$ cat config.mk
export PLATFORM = ihp-sg13g2
export DESIGN_NAME = axis_length_split_pro_flat
export DESIGN_NICKNAME = d
export VERILOG_FILES = /design/src/rtl/axis_length_split_pro_pkg.sv /design/src/rtl/axis_length_split_pro_if.sv /design/src/rtl/axis_length_split_pro_skid.sv /design/src/rtl/axis_length_split_pro.sv /design/src/flat_wrapper.sv
export SDC_FILE = /design/constraint.sdc
export NUM_CORES = 1
export LEC_CHECK = 0
export BUFFER_PORTS_ARGS = -buffer_cell sg13g2_buf_2
export CAP_MARGIN = 20
export CORE_UTILIZATION = 50
export CTS_CLUSTER_DIAMETER = 30
export CTS_CLUSTER_SIZE = 8
export DETAILED_ROUTE_END_ITERATION = 7
export HOLD_SLACK_MARGIN = 0.12
export PLACE_DENSITY = 0.73
export REMOVE_ABC_BUFFERS = 1
export SLEW_MARGIN = 30
export SYNTH_ARGS = -nofsm -noshare
export SYNTH_HDL_FRONTEND = slang
export SYNTH_SLANG_ARGS = --single-unit
$ cat constraint.sdc
create_clock -name aclk -period 2.3 [get_ports aclk]
set_input_delay 0.46 -clock aclk [delete_from_list [all_inputs] [get_ports aclk]]
set_output_delay 0.46 -clock aclk [all_outputs]
set_load 0.03 [all_outputs]
$ cat src/rtl/axis_length_split_pro_pkg.sv
// axis_split_pkg: shared constants for the AXI-Stream length splitter.
// split_beat_t depends on the module's width parameters. A package cannot take
// parameters, so that struct is declared inside axis_length_split_pro with the
// field order {tdata, tkeep, tuser, tlast, frag_first, pkt_last, frag_idx}.
package axis_split_pkg;

    // A requested length of LEN_PASS means "do not split".
    localparam int LEN_PASS = 0;

endpackage

$ cat src/rtl/axis_length_split_pro_if.sv
// axis_length_split_pro_if: plain AXI-Stream bundle with master/slave modports.
interface axis_length_split_pro_if #(
    parameter int DSIZE = 32,
    parameter int KSIZE = DSIZE/8,
    parameter int USIZE = 1
);
    logic             tvalid;
    logic             tready;
    logic [DSIZE-1:0] tdata;
    logic [KSIZE-1:0] tkeep;
    logic [USIZE-1:0] tuser;
    logic             tlast;

    modport master (output tvalid, tdata, tkeep, tuser, tlast, input tready);
    modport slave  (input tvalid, tdata, tkeep, tuser, tlast, output tready);
endinterface

$ cat src/rtl/axis_length_split_pro_skid.sv
// axis_skid_slice: 2-entry valid/ready register slice for a W-bit payload.
// in_ready is a register (true when the skid entry is empty), so there is no
// combinational path from out_ready back to in_ready. Full rate with out_ready=1.
module axis_skid_slice #(
    parameter int W = 8
) (
    input  logic         aclk,
    input  logic         aresetn,
    input  logic         in_valid,
    output logic         in_ready,
    input  logic [W-1:0] in_data,
    output logic         out_valid,
    input  logic         out_ready,
    output logic [W-1:0] out_data
);
    logic         out_valid_r, out_valid_s;
    logic         skid_valid_r, skid_valid_s;
    logic         ready_r, ready_s;
    logic [W-1:0] out_data_r, out_data_s;
    logic [W-1:0] skid_data_r, skid_data_s;
    logic         in_acc_s;

    // Next-state for the output and skid entries
    always_comb begin
        out_valid_s  = out_valid_r;
        skid_valid_s = skid_valid_r;
        out_data_s   = out_data_r;
        skid_data_s  = skid_data_r;
        in_acc_s     = in_valid & ready_r;
        if (!out_valid_r || out_ready) begin
            // Output entry is free this cycle: refill from skid first, then input.
            if (skid_valid_r) begin
                out_data_s   = skid_data_r;
                out_valid_s  = 1'b1;
                skid_valid_s = 1'b0;
            end else if (in_acc_s) begin
                out_data_s  = in_data;
                out_valid_s = 1'b1;
            end else begin
                out_valid_s = 1'b0;
            end
        end else begin
            // Output stalled: an accepted beat parks in the skid entry.
            if (in_acc_s) begin
                skid_data_s  = in_data;
                skid_valid_s = 1'b1;
            end else begin
                skid_valid_s = skid_valid_r;
            end
        end
        ready_s = ~skid_valid_s;
    end

    // Slice registers; ready stays low while in reset
    always_ff @(posedge aclk or negedge aresetn) begin
        if (!aresetn) begin
            out_valid_r  <= 1'b0;
            skid_valid_r <= 1'b0;
            ready_r      <= 1'b0;
            out_data_r   <= {W{1'b0}};
            skid_data_r  <= {W{1'b0}};
        end else begin
            out_valid_r  <= out_valid_s;
            skid_valid_r <= skid_valid_s;
            ready_r      <= ready_s;
            out_data_r   <= out_data_s;
            skid_data_r  <= skid_data_s;
        end
    end

    assign in_ready  = ready_r;
    assign out_valid = out_valid_r;
    assign out_data  = out_data_r;
endmodule

$ cat src/rtl/axis_length_split_pro.sv
// axis_length_split_pro: cuts AXI-Stream packets into fragments of at most
// `length` beats (0 = pass through), latching `length` at start of packet,
// and adds frag_first / pkt_last sideband. Output goes through axis_skid_slice.
// Optional macro SPLIT_FRAG_IDX_EN adds the fragment index output m_frag_idx.
module axis_length_split_pro
    import axis_split_pkg::*;
#(
    parameter int DSIZE = 32,
    parameter int KSIZE = DSIZE/8,
    parameter int USIZE = 1,
    parameter int LSIZE = 16
`ifdef SPLIT_FRAG_IDX_EN
    ,
    parameter int FSIZE = 8
`endif
) (
    input  logic                    aclk,
    input  logic                    aresetn,
    input  logic [LSIZE-1:0]        length,
    axis_length_split_pro_if.slave  s_axis,
    axis_length_split_pro_if.master m_axis,
    output logic                    m_frag_first,
    output logic                    m_pkt_last
`ifdef SPLIT_FRAG_IDX_EN
    ,
    output logic [FSIZE-1:0]        m_frag_idx
`endif
);
    typedef struct packed {
        logic [DSIZE-1:0] tdata;
        logic [KSIZE-1:0] tkeep;
        logic [USIZE-1:0] tuser;
        logic             tlast;
        logic             frag_first;
        logic             pkt_last;
`ifdef SPLIT_FRAG_IDX_EN
        logic [FSIZE-1:0] frag_idx;
`endif
    } split_beat_t;

    localparam int BW = $bits(split_beat_t);

    logic             sop_r;
    logic [LSIZE-1:0] len_r;
    logic [LSIZE-1:0] cnt_r;
    logic [LSIZE-1:0] eff_len_s;
    logic             boundary_s;
    logic             acc_s;
    logic             s_ready_s;
    logic             m_valid_s;
    split_beat_t      beat_s;
    split_beat_t      m_beat_s;
`ifdef SPLIT_FRAG_IDX_EN
    logic [FSIZE-1:0] fidx_r;
`endif

    assign acc_s        = s_axis.tvalid & s_ready_s;
    assign s_axis.tready = s_ready_s;

    // Effective length, fragment boundary and the pre-slice beat
    always_comb begin
        if (sop_r) begin
            eff_len_s = length;
        end else begin
            eff_len_s = len_r;
        end
        boundary_s = (eff_len_s != LSIZE'(LEN_PASS)) && (cnt_r == (eff_len_s - LSIZE'(1)));
        beat_s       = {BW{1'b0}};
        beat_s.tdata = s_axis.tdata;
        beat_s.tkeep = s_axis.tkeep;
        beat_s.tuser = s_axis.tuser;
        beat_s.tlast = s_axis.tlast | boundary_s;
        // In pass-through the counter wraps; that wrap is not a new fragment,
        // so only the start of packet counts as a fragment start there.
        beat_s.frag_first = (cnt_r == {LSIZE{1'b0}}) &&
                            (sop_r || (eff_len_s != LSIZE'(LEN_PASS)));
        beat_s.pkt_last = s_axis.tlast;
`ifdef SPLIT_FRAG_IDX_EN
        beat_s.frag_idx = fidx_r;
`endif
    end

    // Packet/fragment tracking: start-of-packet flag, latched length, beat counter
    always_ff @(posedge aclk or negedge aresetn) begin
        if (!aresetn) begin
            sop_r <= 1'b1;
            len_r <= {LSIZE{1'b0}};
            cnt_r <= {LSIZE{1'b0}};
        end else if (acc_s) begin
            sop_r <= s_axis.tlast;
            if (sop_r) begin
                len_r <= length;
            end else begin
                len_r <= len_r;
            end
            if (s_axis.tlast || boundary_s) begin
                cnt_r <= {LSIZE{1'b0}};
            end else begin
                cnt_r <= cnt_r + LSIZE'(1);
            end
        end else begin
            sop_r <= sop_r;
            len_r <= len_r;
            cnt_r <= cnt_r;
        end
    end

`ifdef SPLIT_FRAG_IDX_EN
    // Fragment index within the packet, saturating at all-ones
    always_ff @(posedge aclk or negedge aresetn) begin
        if (!aresetn) begin
            fidx_r <= {FSIZE{1'b0}};
        end else if (acc_s && s_axis.tlast) begin
            fidx_r <= {FSIZE{1'b0}};
        end else if (acc_s && boundary_s && (fidx_r != {FSIZE{1'b1}})) begin
            fidx_r <= fidx_r + FSIZE'(1);
        end else begin
            fidx_r <= fidx_r;
        end
    end
`endif

    axis_skid_slice #(.W(BW)) u_slice (
        .aclk      (aclk),
        .aresetn   (aresetn),
        .in_valid  (s_axis.tvalid),
        .in_ready  (s_ready_s),
        .in_data   (beat_s),
        .out_valid (m_valid_s),
        .out_ready (m_axis.tready),
        .out_data  (m_beat_s)
    );

    assign m_axis.tvalid = m_valid_s;
    assign m_axis.tdata  = m_beat_s.tdata;
    assign m_axis.tkeep  = m_beat_s.tkeep;
    assign m_axis.tuser  = m_beat_s.tuser;
    assign m_axis.tlast  = m_beat_s.tlast;
    assign m_frag_first  = m_beat_s.frag_first;
    assign m_pkt_last    = m_beat_s.pkt_last;
`ifdef SPLIT_FRAG_IDX_EN
    assign m_frag_idx    = m_beat_s.frag_idx;
`endif
endmodule

$ cat src/flat_wrapper.sv
// flat-port wrapper written by rule: the top's interface ports become plain ports
module axis_length_split_pro_flat import axis_split_pkg::*;
#(
    parameter int DSIZE = 32,
    parameter int KSIZE = DSIZE/8,
    parameter int USIZE = 1,
    parameter int LSIZE = 16

)
  (aclk, aresetn, length, m_frag_first, m_pkt_last, s_axis_tvalid, s_axis_tdata, s_axis_tkeep, s_axis_tuser, s_axis_tlast, s_axis_tready, m_axis_tvalid, m_axis_tdata, m_axis_tkeep, m_axis_tuser, m_axis_tlast, m_axis_tready);
  axis_length_split_pro_if #(.DSIZE(DSIZE), .KSIZE(KSIZE), .USIZE(USIZE)) s_axis_i ();
  axis_length_split_pro_if #(.DSIZE(DSIZE), .KSIZE(KSIZE), .USIZE(USIZE)) m_axis_i ();
  input  logic aclk;
  input  logic aresetn;
  input  logic [LSIZE-1:0] length;
  output logic m_frag_first;
  output logic m_pkt_last;
  input wire logic [$bits(s_axis_i.tvalid)-1:0] s_axis_tvalid;
  input wire logic [$bits(s_axis_i.tdata)-1:0] s_axis_tdata;
  input wire logic [$bits(s_axis_i.tkeep)-1:0] s_axis_tkeep;
  input wire logic [$bits(s_axis_i.tuser)-1:0] s_axis_tuser;
  input wire logic [$bits(s_axis_i.tlast)-1:0] s_axis_tlast;
  output wire logic [$bits(s_axis_i.tready)-1:0] s_axis_tready;
  output wire logic [$bits(m_axis_i.tvalid)-1:0] m_axis_tvalid;
  output wire logic [$bits(m_axis_i.tdata)-1:0] m_axis_tdata;
  output wire logic [$bits(m_axis_i.tkeep)-1:0] m_axis_tkeep;
  output wire logic [$bits(m_axis_i.tuser)-1:0] m_axis_tuser;
  output wire logic [$bits(m_axis_i.tlast)-1:0] m_axis_tlast;
  input wire logic [$bits(m_axis_i.tready)-1:0] m_axis_tready;
  assign s_axis_i.tvalid = s_axis_tvalid;
  assign s_axis_i.tdata = s_axis_tdata;
  assign s_axis_i.tkeep = s_axis_tkeep;
  assign s_axis_i.tuser = s_axis_tuser;
  assign s_axis_i.tlast = s_axis_tlast;
  assign s_axis_tready = s_axis_i.tready;
  assign m_axis_tvalid = m_axis_i.tvalid;
  assign m_axis_tdata = m_axis_i.tdata;
  assign m_axis_tkeep = m_axis_i.tkeep;
  assign m_axis_tuser = m_axis_i.tuser;
  assign m_axis_tlast = m_axis_i.tlast;
  assign m_axis_i.tready = m_axis_tready;
  axis_length_split_pro #(.DSIZE(DSIZE), .KSIZE(KSIZE), .USIZE(USIZE), .LSIZE(LSIZE)) u_core (.aclk(aclk), .aresetn(aresetn), .length(length), .s_axis(s_axis_i), .m_axis(m_axis_i), .m_frag_first(m_frag_first), .m_pkt_last(m_pkt_last));
endmodule
==> metrics, run 1 <==
synthesized area ~0.011 sq mm; Tap Cells 0; Area growth syn-to-layout 24.4%; Fmax ~0.47 GHz; final cycle utilization of the critical path between 90% and 100%; Metal3 WL 9460 microns; Critical Path AT ~2.4 ns; antenna violations before repair 0; via count 4826; largest net degree at the start of global routing 17; PortBufs 99; Nets 824; 1st-iter DRT viols roughly 220; Mapped Cells 592; post-CTS resize count 0; Pwr Total 7.71 mW; clock period minus worst slack between 2 and 2.5 ns; Slew headroom 86.5%; # rows 38; Lkg Pwr just under 600 nW; IO Count 100; clock transition at the registers of the reported paths around 0.030 ns; Hold/Removal Path Class in -> reg; Worst Skew a little over 0.006 ns; Filler cells 1038; Starting Density about half; DRC errors left 0; core area 0.0210 sq mm; H-tree depth 5; Power Dens Cells 576 mW/mm^2; die extent in x 182 microns; remaining global-route overflow 0; unrepaired setup endpoints after global routing false; fin area about 0.013 sq mm; Startpoint Class flop; Final TNS setup 0 ns; endpoints failing setup 0; CTS tree done; vias in the first global route about 5.0k; Detailed Place HPWL 15900 microns; share of layout cells above drive strength 1 22.2%; register bit total from synthesis about 120; Slew Limit Fails 0; Hold WS approximately 0.30 ns; first-pass GRT wire length 33800 microns; Peak VDD IR 0.00740 V; CP required 2.53 ns; Mean Syn Cell Area 18.2 sq um; post-CTS setup buffer count 0; Clock Tree Buf Depth 3; Worst Setup Path Type reg -> reg; final RePlAce weighted congestion between 0.5 and 0.6; Metal4 Wirelength 381 microns; Die Area 0.0330 sq mm; crit-path max FO 8; Synth cell types 31; DRT antenna net count 0; clock sink count 116; synth warn 1; run status finished, violations left; DR top layer Metal5; wire length per cell ~27 microns; Max-Cap Viols 0; via/cell ratio 6.22; max-fanout violation count 1; Final Core Density 63.7%; CTS Buf Count 49; Metal2 WL 11100 microns; final wirelength between 20000 and 25000 microns; register area share after synthesis between 50% and 60%; Critical Path Sink Type flop; failing checks fanout limit; CTS Hold Bufs 0; GRT Total Usage 8.68%; dpl cell area 0.0118 sq mm; Chip Height roughly 180 microns; Inserted Diodes 0; drt pass-1 iters 4; endpoints failing hold 0; Clk Latency, worst-skew pair roughly 0.36 ns; Worst-Margin Slew 0.340 ns; CTS Root Buffer Type buf_8
-- final timing paths --
kind | start | to | slack [ns] | cells past startpoint
worst max-delay path | u_core.sop_r | u_core.cnt_r[9] | 0.17 | 10
worst min-delay path | s_axis_tdata[29] | u_core.u_slice.skid_data_r[37] | 0.30 | 2
worst max register to register | u_core.sop_r | u_core.cnt_r[9] | 0.17 | 10
worst min register to register | u_core.u_slice.out_data[5] | u_core.u_slice.out_data[5] | 0.30 | 2
max in group asynchronous | aresetn | u_core.u_slice.out_data[3] | 1.25 | 4
min in group asynchronous | aresetn | u_core.u_slice.skid_data_r[11] | 0.36 | 1
-- sequential cells by signal, indices dropped and copies added, names as in the netlist --
name                         flops
u_core.sop_r                     1
u_core.cnt_r                    16
u_core.u_slice.skid_valid_r      1
u_core.u_slice.in_ready          1
u_core.u_slice.skid_data_r      40
u_core.len_r                    16
u_core.u_slice.out_valid         1
u_core.u_slice.out_data         40
-- synthesized netlist by cell type --
| library cell | number | area (sq um) |
|---|---|---|
| nand3b_1 | 7 | 88.9 |
| buf_8 | 3 | 70.8 |
| nor3_1 | 12 | 109 |
| buf_2 | 3 | 27.2 |
| xor2_1 | 6 | 87.1 |
| nor4_1 | 12 | 131 |
| xnor2_1 | 15 | 218 |
| and3_1 | 4 | 50.8 |
| dfrbpq_1 | 116 | 5680 |
| and4_1 | 2 | 29.0 |
| a21o_2 | 1 | 14.5 |
| or3_1 | 1 | 12.7 |
| a221oi_1 | 2 | 29.0 |
| buf_1 | 39 | 283 |
| nor4_2 | 3 | 65.3 |
| a21oi_1 | 96 | 871 |
| and2_1 | 10 | 90.7 |
| a22oi_1 | 1 | 10.8 |
| nand2_1 | 16 | 116 |
| nor2b_1 | 44 | 399 |
| nand3_1 | 10 | 90.7 |
| o21ai_1 | 18 | 163 |
| mux2_1 | 69 | 1250 |
| nor2_1 | 62 | 450 |
| nor3_2 | 10 | 163 |
| nand2b_1 | 4 | 36.3 |
| or4_1 | 1 | 14.5 |
| inv_1 | 11 | 59.9 |
| nand4_1 | 5 | 54.4 |
| or2_1 | 5 | 45.4 |
| a21o_1 | 4 | 50.8 |
-- cell usage in the layout (no fill, tap or decap), types with 5 or more instances in the layout --
cell type	instances
buf_2	107
buf_1	59
buf_16	16
o21ai_1	18
nand3b_1	7
nor2_1	62
and2_1	10
mux2_1	69
xnor2_1	15
nor3_1	12
xor2_1	6
a21oi_1	96
nand2_1	16
inv_1	23
nand4_1	5
or2_1	5
dfrbpq_1	116
nor4_1	12
buf_8	34
nor2b_1	44
nor3_2	10
nand3_1	10
-- layout make-up --
class	count	area [sq um]	area share, %
sequential	116	5680	42.4
multi-input combinational	420	4640	34.7
clock buffer	49	1500	11.2
clock inverter	12	65.3	0.488
inverter	11	59.9	0.447
timing repair buffer	168	1440	10.7
-- power breakdown --
group / switching, mW / internal [mW] / total [mW]
Combinational: 0.691 / 0.552 / 1.24
Sequential: 0.211 / 3.38 / 3.59
Clock: 0.811 / 2.07 / 2.88
-- kinds of logic (layout without fill, tap and decap cells) --
kind of cell / Yosys count / in the layout / share of synthesized area, %
simple gates: 208 / 208 / 18.1
mux: 69 / 69 / 11.6
flops: 116 / 116 / 52.8
xor+xnor: 21 / 21 / 2.83
compound gates: 122 / 122 / 10.6
buf+inv: 56 / 240 / 4.10
-- routing by layer --
layer | vias up | global-route usage, %
Metal4 | 2 | 0.0272
Metal2 | 2245 | 22.2
Metal3 | 70 | 13.5
Metal1 | 2509 | -
Metal5 | - | 0
-- stage by stage --
| step | instances | setup slack [ns] |
|---|---|---|
| global route | 776 | 0.00717 |
| detailed placement | 715 | 0.0924 |
| CTS | 776 | 0.225 |
| floorplan | 547 | -0.701 |
| finish | 776 | 0.174 |
| global placement | 715 | 0.187 |
-- critical path, cell delays in order, from the launching register on --
cell,delay (ns)
dfrbpq_1,0.24
buf_1,0.18
nor3_2,0.13
a21o_1,0.15
nand4_1,0.17
a21o_1,0.15
a221oi_1,0.15
nand4_1,0.26
nor3_2,0.29
buf_4,0.22
nor4_2,0.06
No activity file was read; power rests on OpenSTA's default activity.
==> run 2: changes to the inputs <==
--- a/config.mk
+++ b/config.mk
@@ -11,8 +11,10 @@
 export CTS_CLUSTER_DIAMETER = 30
 export CTS_CLUSTER_SIZE = 8
 export DETAILED_ROUTE_END_ITERATION = 7
+export GPL_TIMING_DRIVEN = 0
 export HOLD_SLACK_MARGIN = 0.12
 export PLACE_DENSITY = 0.73
+export RECOVER_POWER = 25
 export REMOVE_ABC_BUFFERS = 1
 export SLEW_MARGIN = 30
 export SYNTH_ARGS = -nofsm -noshare
==> run 2 against run 1 <==
Compared with the run above:
- the flow still finishes with violations (fanout limit)
- critical path type unchanged
- combinational power about the same
- non-clock buffer count up 3
- die area unchanged
- largest power group unchanged
- count of clock-buffer cells in the layout unchanged
- cell area about the same
- register-to-register slack better by 0.04 ns
==> metrics, run 2 (synthesis results as in run 1) <==
share of layout cells above drive strength 1 21.4% (was 22.2%); Critical Path Sink Type flop (unchanged); Crit path top cell by count buf_2; Reg2Reg Setup Slack 0.21 ns (was 0.17 ns); Lkg Pwr 584 nW (was 576 nW); fin worst setup slack 0.213 ns (was 0.174 ns); Worst Setup Path Type reg -> reg (unchanged); 1st-iter DRT viols 329 (was 217); Metal2 GRT Util 24.0% (was 22.2%); H-tree depth 5 (unchanged); GR Metal4 Demand/Resource 0.217% (was 0.0272%); Chip Height 182 microns (unchanged); vias in the first global route 5096 (was 5047); Slew headroom 89.4% (was 86.5%); final cycle utilization of the critical path 90.7% (was 92.4%); most used routing layer Metal2 (unchanged); Die Area 0.0330 sq mm (unchanged); worst-path cell chain buf_2, buf_2, nor2b_1, a21o_2, nand4_1, buf_4, nor2_1, a221oi_1, o21ai_1, nor3_2, buf_1, nor4_1 (was buf_1, nor3_2, a21o_1, nand4_1, a21o_1, a221oi_1, nand4_1, nor3_2, buf_4, nor4_2); endpoints failing hold 0 (unchanged); Filler cells 1015 (was 1038); hold depth 2 (unchanged); crit-path max FO 8 (unchanged); Placed Cells 715 (unchanged); area of the multi-input gates 0.00464 sq mm (unchanged); Inserted Diodes 0 (unchanged); via/cell ratio 6.38 (was 6.22); CTS Buf Count 49 (unchanged); Worst-Margin Slew 0.266 ns (was 0.340 ns); Worst path max stage delay 0.22 ns (was 0.29 ns); DRC errors left 0 (unchanged); # rows 38 (unchanged); Slew Limit Fails 0 (unchanged); Peak VDD IR 0.00573 V (was 0.00740 V); Hold/Removal Path Class in -> reg (unchanged); antenna violations before repair 0 (unchanged); Buf+Inv Stages, Crit Path 4 (was 2); unrepaired setup endpoints after global routing false (unchanged); Area growth syn-to-layout 24.4% (about the same); first-pass GRT wire length 35500 microns (was 33800 microns); reg-to-reg endpoint u_core.cnt_r[1] (was u_core.cnt_r[9]); Final Core Density 63.7% (about the same); max-fanout violation count 1 (unchanged); Reg2Reg Depth 12 (was 10); Fmax 0.479 GHz (was 0.470 GHz); hold_sp s_axis_tdata[6] (was s_axis_tdata[29]); CTS Root Buffer Type buf_8 (unchanged); clock sink count 116 (unchanged); worst slack, placed -0.112 ns (was 0.0924 ns); clock transition at the registers of the reported paths 0.02 ns (was 0.03 ns); CP required 2.50 ns (was 2.53 ns); Nets 827 (was 824); Clk Latency, worst-skew pair 0.37 ns (was 0.36 ns); CP top delay family simple AND/OR/NAND/NOR gates (unchanged); FF/Latch Area 0.00568 sq mm (unchanged); Startpoint Class flop (unchanged); Clock Tree Buf Depth 3 (unchanged); commonest non-fill, non-tap cell in the layout dfrbpq_1 (unchanged); failing checks fanout limit (unchanged); Tap Cells 0 (unchanged); GR Layer Usage Metal3 14.1% (was 13.5%); Starting Density 51.2% (unchanged); run status finished, violations left (unchanged); die extent in x 182 microns (unchanged); GRT Total Usage 9.30% (was 8.68%); drt pass-1 iters 5 (was 4); Worst Hold Path EP u_core.u_slice.skid_data_r[14] (was u_core.u_slice.skid_data_r[37]); DRT antenna net count 0 (unchanged); RR Startpoint u_core.sop_r (unchanged); most frequent cells in the layout 116 x dfrbpq_1, 102 x buf_2, 96 x a21oi_1, 69 x mux2_1, 68 x buf_1 (was 116 x dfrbpq_1, 107 x buf_2, 96 x a21oi_1, 69 x mux2_1, 62 x nor2_1); clock period minus worst slack 2.09 ns (was 2.13 ns); CP max-delay cell dfrbpq_1 (was nor3_2); Power Dens Cells 579 mW/mm^2 (was 576 mW/mm^2); CTS tree done (unchanged); remaining global-route overflow 0 (unchanged); Max-Cap Viols 0 (unchanged); final wirelength 22700 microns (was 21000 microns); largest net degree at the start of global routing 17 (unchanged); WP depth 12 (was 10); final RePlAce weighted congestion 0.496 (was 0.505); CTS Hold Bufs 0 (unchanged); wire length per cell 29.1 microns (was 27.1 microns); PortBufs 99 (unchanged); Finished Layout Cells 779 (was 776); endpoints failing setup 0 (unchanged); Critical Path AT 2.29 ns (was 2.35 ns); IO Count 100 (unchanged); Final TNS setup 0 ns (unchanged); core area 0.0210 sq mm (unchanged); via count 4970 (was 4826); Worst Skew 0.00715 ns (was 0.00603 ns); Detailed Place HPWL 16600 microns (was 15900 microns)
## run 2: worst max-delay path by stage
stage                     slack [ns]                         end                        start
after floorplan                -0.70  u_core.u_slice.out_data[2]  u_core.u_slice.skid_valid_r
after global placement         -1.81  u_core.u_slice.out_data[2]  u_core.u_slice.skid_valid_r
after detailed placement       -0.11             u_core.cnt_r[5]                 u_core.sop_r
after CTS                       0.04            u_core.cnt_r[11]                 u_core.sop_r
after global routing           0.002             u_core.cnt_r[1]                 u_core.sop_r
final                           0.21             u_core.cnt_r[1]                 u_core.sop_r
## run 2: routing by layer
layer	wire length, microns	share of wire [%]
Metal5	20	0.088
Metal3	10000	44
Metal2	12100	53
Metal4	562	2.5
## run 2: cell type report
cell class	instances	share of cell area, %
clock buffers	49	11.2
clock inverters	12	0.488
inverters	11	0.461
multi-input cells	420	34.7
flip-flops and latches	116	42.4
repair buffers	171	10.7
## run 2: metrics by stage
stage	total power, mW	instance area [sq um]	hold WS (ns)
6_report	7.75	13400	0.296
4_1_cts	7.75	13400	0.276
3_5_place_dp	4.84	11800	0.293
2_1_floorplan	4.38	10400	0.261
5_1_grt	8.02	13400	0.270
3_3_place_gp	4.78	11300	0.274
## run 2: report_power, final
group | switching, mW | internal, mW | total (mW)
clock | 0.825 | 2.07 | 2.90
sequential | 0.212 | 3.38 | 3.59
combinational | 0.715 | 0.546 | 1.26
total | 1.75 | 5.99 | 7.75
## run 2: worst reg2reg max path: cells and delay by family (launching register included)
kind | cells | stage delay (ns)
and+or+nand+nor | 5 | 0.64
buffers and inverters | 4 | 0.56
AOI/OAI and AO/OA | 3 | 0.51
DFF | 1 | 0.22
## run 2: what timing repair did
| action | CTS | global route |
|---|---|---|
| setup buffers | 2 | 1 |
| gates resized for setup | 0 | 4 |
| pin swaps | 0 | 2 |
| endpoints found under the hold margin | 0 | 0 |
| endpoints found under the setup margin | 13 | 16 |
